### config.mk
export PLATFORM = asap7
export DESIGN_NAME = pipe_elastic
export DESIGN_NICKNAME = d
export VERILOG_FILES = /design/src/rtl/pipe_elastic.sv
export SDC_FILE = /design/constraint.sdc
export NUM_CORES = 1
export LEC_CHECK = 0
export BUFFER_PORTS_ARGS = -buffer_cell BUFx2_ASAP7_75t_R
export CAP_MARGIN = 20
export CORE_AREA = 1 1 14 14.2
export CORNER = WC
export CTS_CLUSTER_SIZE = 25
export DETAILED_ROUTE_END_ITERATION = 8
export DIE_AREA = 0 0 15 15.2
export GPL_ROUTABILITY_DRIVEN = 1
export PLACE_DENSITY_LB_ADDON = 0.3
export RECOVER_POWER = 100
export SLEW_MARGIN = 20
export SYNTH_ARGS = -nofsm -noshare
export SYNTH_HDL_FRONTEND = slang
export SYNTH_SLANG_ARGS = --single-unit
### constraint.sdc
# times in ps, capacitances in fF
create_clock -name clk -period 1060 [get_ports clk]
set_input_delay 159 -clock clk [delete_from_list [all_inputs] [get_ports clk]]
set_output_delay 159 -clock clk [all_outputs]
set_load 1 [all_outputs]
### src/rtl/pipe_elastic.sv
// rtl/pipe_elastic.sv - elastic FIFO pipeline stage with registered ready/valid
// Ready and valid are decoded from the registered occupancy only, so neither handshake side sees a combinational path from the other.
module pipe_elastic #(
  parameter int WIDTH = 32,
  parameter int DEPTH = 2,
  parameter int CW    = $clog2(DEPTH + 1)
) (
  input  logic             clk,
  input  logic             rst,
  input  logic             FLUSH,
  input  logic             IN_VALID,
  input  logic [WIDTH-1:0] IN_DATA,
  output logic             IN_READY,
  output logic             OUT_VALID,
  output logic [WIDTH-1:0] OUT_DATA,
  input  logic             OUT_READY,
  output logic [CW-1:0]    COUNT
);

  localparam int            PW   = (DEPTH > 1) ? $clog2(DEPTH) : 1;
  localparam logic [CW-1:0] FULL = CW'(DEPTH);
  localparam logic [PW-1:0] LAST = PW'(DEPTH - 1);

  logic [WIDTH-1:0] mem [DEPTH];
  logic [PW-1:0]    rd_ptr;
  logic [PW-1:0]    wr_ptr;
  logic [CW-1:0]    count;
  logic             push;
  logic             pop;

  // Explicit wrap keeps non-power-of-two depths inside the array.
  function automatic logic [PW-1:0] bump(input logic [PW-1:0] p);
    return (p == LAST) ? '0 : p + PW'(1);
  endfunction

  assign IN_READY  = (count != FULL);
  assign OUT_VALID = (count != '0);
  assign COUNT     = count;
  assign push      = IN_VALID && IN_READY && !FLUSH;
  assign pop       = OUT_VALID && OUT_READY && !FLUSH;
  assign OUT_DATA  = OUT_VALID ? mem[rd_ptr] : '0;

  always_ff @(posedge clk or negedge rst) begin
    if (!rst) begin
      count  <= '0;
      rd_ptr <= '0;
      wr_ptr <= '0;
    end else if (FLUSH) begin
      count  <= '0;
      rd_ptr <= '0;
      wr_ptr <= '0;
    end else begin
      if (push) begin
        wr_ptr <= bump(wr_ptr);
      end
      if (pop) begin
        rd_ptr <= bump(rd_ptr);
      end
      if (push && !pop) begin
        count <= count + CW'(1);
      end else if (pop && !push) begin
        count <= count - CW'(1);
      end
    end
  end

  // Storage is deliberately left out of reset; occupancy alone qualifies it.
  always_ff @(posedge clk) begin
    if (push) begin
      mem[wr_ptr] <= IN_DATA;
    end
  end

endmodule

==> results.tsv <==
stage	metric	value	unit
status	outcome	complete, but fails checks	
status	failing checks	slew limit	
finish	Filler cells	851	
cts	number of setup buffers added after CTS	0	
setup_path	CP Max Fanout	34	
finish	nets	481	
synthesis	top cells by count, synth	INVx1, AND3x1, DFFHQNx1	
floorplanning	die height	15.2	µm
setup_path	worst path cell trace	INVx1 -> NAND2x1 -> AO21x2	
sta	PnR worst setup slack	415	ps
sta	count of final max-slew check failures	99	
grt	largest net degree at the start of global routing	37	
synthesis	yosys warns	1	
min_path	hold crit path type	in -> async	
flow_run	Max Cap Violations	0	
detailed_routing	Initial DRC Count	120	
sta	Relative slew margins	-34.8	%
power	combinational power share	28.2	%
detailed_routing	Detailed Routing Iterations Pass 1	4	
synthesis	xor/xnor share of the synthesized area	0.322	%
synthesis	count leader, synth	INVx1	
floorplanning	row count	48	
synthesis	Area contributors post-synth	DFFHQNx1, AO21x2, AND3x1	
cts	clock-pin transition on the worst setup and hold timing paths	32	ps
cts	post-cts resize count	0	
sta	fmax	1.55	GHz
power	leak pwr	644	nW
setup_path	startpoint class of the critical path	register	
cts	CTS tree	done	
sta	actual slew at the worst max-slew pin	432	ps
synthesis	leading area contributor after synthesis	DFFHQNx1	
synthesis	Synth Flop Type	DFFHQNx1	
power	Net Sw Power	0.0494	mW
floorplanning	Initial Util	29.6	%
placement	Place WS	469	ps
finish	Core Util, Final	32.4	%
setup_path	max incr delay on CP	290	ps
power	peak supply drop	689	µV
synthesis	Synth top area share	37.5	%
sta	Period Utilization, post-route	60.8	%
placement	input/output buffers	72	
setup_path	Critical Path Slowest Stage Cell	NAND2x1	
synthesis	Seq/Total Area, Yosys	40.5	%
detailed_routing	routed wire length	1.03	mm
placement	DP Area	52.7	µm²
synthesis	compound-cell area share of the yosys netlist	22.5	%
detailed_routing	DRC viols	0	
floorplanning	Die W	15	µm
synthesis	Mapped Cells	415	
grt	GRT overflow	0	
power	Flop pwr share	50.6	%
floorplanning	core area	168	µm²
sta	setup TNS	0	ps
setup_path	critical path class	reg -> reg	
synthesis	adder-cell share of the synthesized area	0	%
floorplanning	IO Pins	73	
finish	Reg area	20.2	µm²
detailed_routing	Final ANT Viol Nets	0	
setup_path	CP required	1128	ps
setup_path	Worst EP arrival	713	ps
cts	Clock Tree Root	BUFx4	
detailed_routing	Vias	3384	
grt	vias in the first global route	3297	
placement	hpwl dp	635	µm
cts	clock buffer depth	2	
grt	GRT Resource Usage Total	5.61	%
synthesis	Avg Cell Area, Syn	0.120	µm²
cts	CTS Sinks	68	
sta	final setup skew	4.69	ps
synthesis	Synth Cell Area	49.8	µm²
cts	CTS HTree Levels	3	
synthesis	count of cell types in the netlist	21	
synthesis	Yosys reg bits	68	
finish	share of cells above drive strength 1	43.8	%
sta	final setup vio count	0	
power	clock share of power	21.2	%
finish	multi-input logic area	20.7	µm²
finish	area grow syn2layout	9.25	%
synthesis	Simple-Gate Fraction of Synth Area	19.0	%
power	Internal	0.130	mW
power	Sw Ratio	27.5	%
synthesis	Synth async-reset ratio	5.88	%
sta	RSZ-0062 raised after global routing	false	
finish	fin area	54.4	µm²
sta	endpoints failing hold	0	
detailed_routing	routed len/inst	1.90	µm
floorplanning	total die area	228	µm²
power	Power Dens Cells	3300	nW/µm²
setup_path	Worst setup EP type	register	
grt	first-pass GRT wire length	1.60	mm
cts	TritonCTS buffer count	9	
synthesis	largest family of logic cells by synthesized area	compound AO/OA/AOI/OAI gates	
detailed_routing	Vias/cell	6.22	
cts	Worst-Skew Late Latency	90	ps
placement	placer congestion estimate	0.524	
cts	Post-CTS Hold Buffers	0	
sta	Min Hold Slack	55.4	ps
finish	# diodes	0	
sta	final period demand of the worst path	645	ps
## through the flow
stage | instances | power (mW)
after floorplan | 418 | 0.139
after global routing | 544 | 0.187
after CTS | 542 | 0.181
final | 544 | 0.180
after global placement | 527 | 0.143
after detailed placement | 527 | 0.144
## path summary, 6_finish.rpt
path | startpoint | slack (ps) | depth (start not counted) | endpoint
max | wr_ptr | 415 | 3 | mem[1][18]
min | rst | 55 | 1 | wr_ptr
max reg2reg | wr_ptr | 415 | 3 | mem[1][18]
min reg2reg | mem[1][0] | 97 | 2 | mem[1][0]
max in group asynchronous | rst | 987 | 1 | COUNT[1]
min in group clk | mem[1][0] | 97 | 2 | mem[1][0]
## registers in the layout, summed over array words and instances (netlist names)
signal and count:
mem 64, COUNT 2, rd_ptr 1, wr_ptr 1
## critical path: cells and delay by family, from the launching register on
| kind | cells | cell delay, ps |
|---|---|---|
| buf+inv | 1 | 146 |
| compound gates | 1 | 91 |
| flops | 1 | 90 |
| simple gates | 1 | 290 |
## layer usage
| metal | track usage [%] | routed length [µm] | vias to the layer above |
|---|---|---|---|
| M7 | 0 | 0 | - |
| M6 | 0 | 0 | 0 |
| M5 | 2.21 | 39 | 0 |
| M4 | 2.65 | 90 | 46 |
| M3 | 9.95 | 441 | 160 |
| M2 | 12.8 | 462 | 1804 |
| M1 | - | - | 1374 |
## layout make-up
| cell class | instances | share of cell area, % |
|---|---|---|
| clock buffers | 14 | 2.60 |
| clock inverters | 1 | 0.134 |
| inverters | 69 | 5.66 |
| multi-input cells | 213 | 38.1 |
| flip-flops and latches | 68 | 37.1 |
| well taps | 96 | 5.15 |
| tie cells | 4 | 0.322 |
| repair buffers | 79 | 11.0 |
## power groups by stage
stage | clock network [mW] | logic, mW | registers [mW]
floorplan | 0 | 0.0461 | 0.0924
CTS | 0.0391 | 0.0509 | 0.0910
global route | 0.0411 | 0.0540 | 0.0917
detailed placement | 0 | 0.0505 | 0.0932
global placement | 0 | 0.0502 | 0.0932
finish | 0.0381 | 0.0507 | 0.0909
## cells by family after synthesis
family	Yosys count
compound gates	105
buf+inv	133
other cells	1
simple gates	107
xor+xnor	1
flops	68
## cells in the final DEF, fill, tap and decap left out, types with 6 or more instances in the layout
| master | n |
|---|---|
| INVx1 | 68 |
| NAND2x1 | 36 |
| OA211x2 | 34 |
| AND3x1 | 65 |
| BUFx2 | 79 |
| DFFHQNx1 | 64 |
| AO21x1 | 6 |
| BUFx4 | 9 |
| AO21x2 | 60 |
No activity file was read; power rests on OpenSTA's default activity.
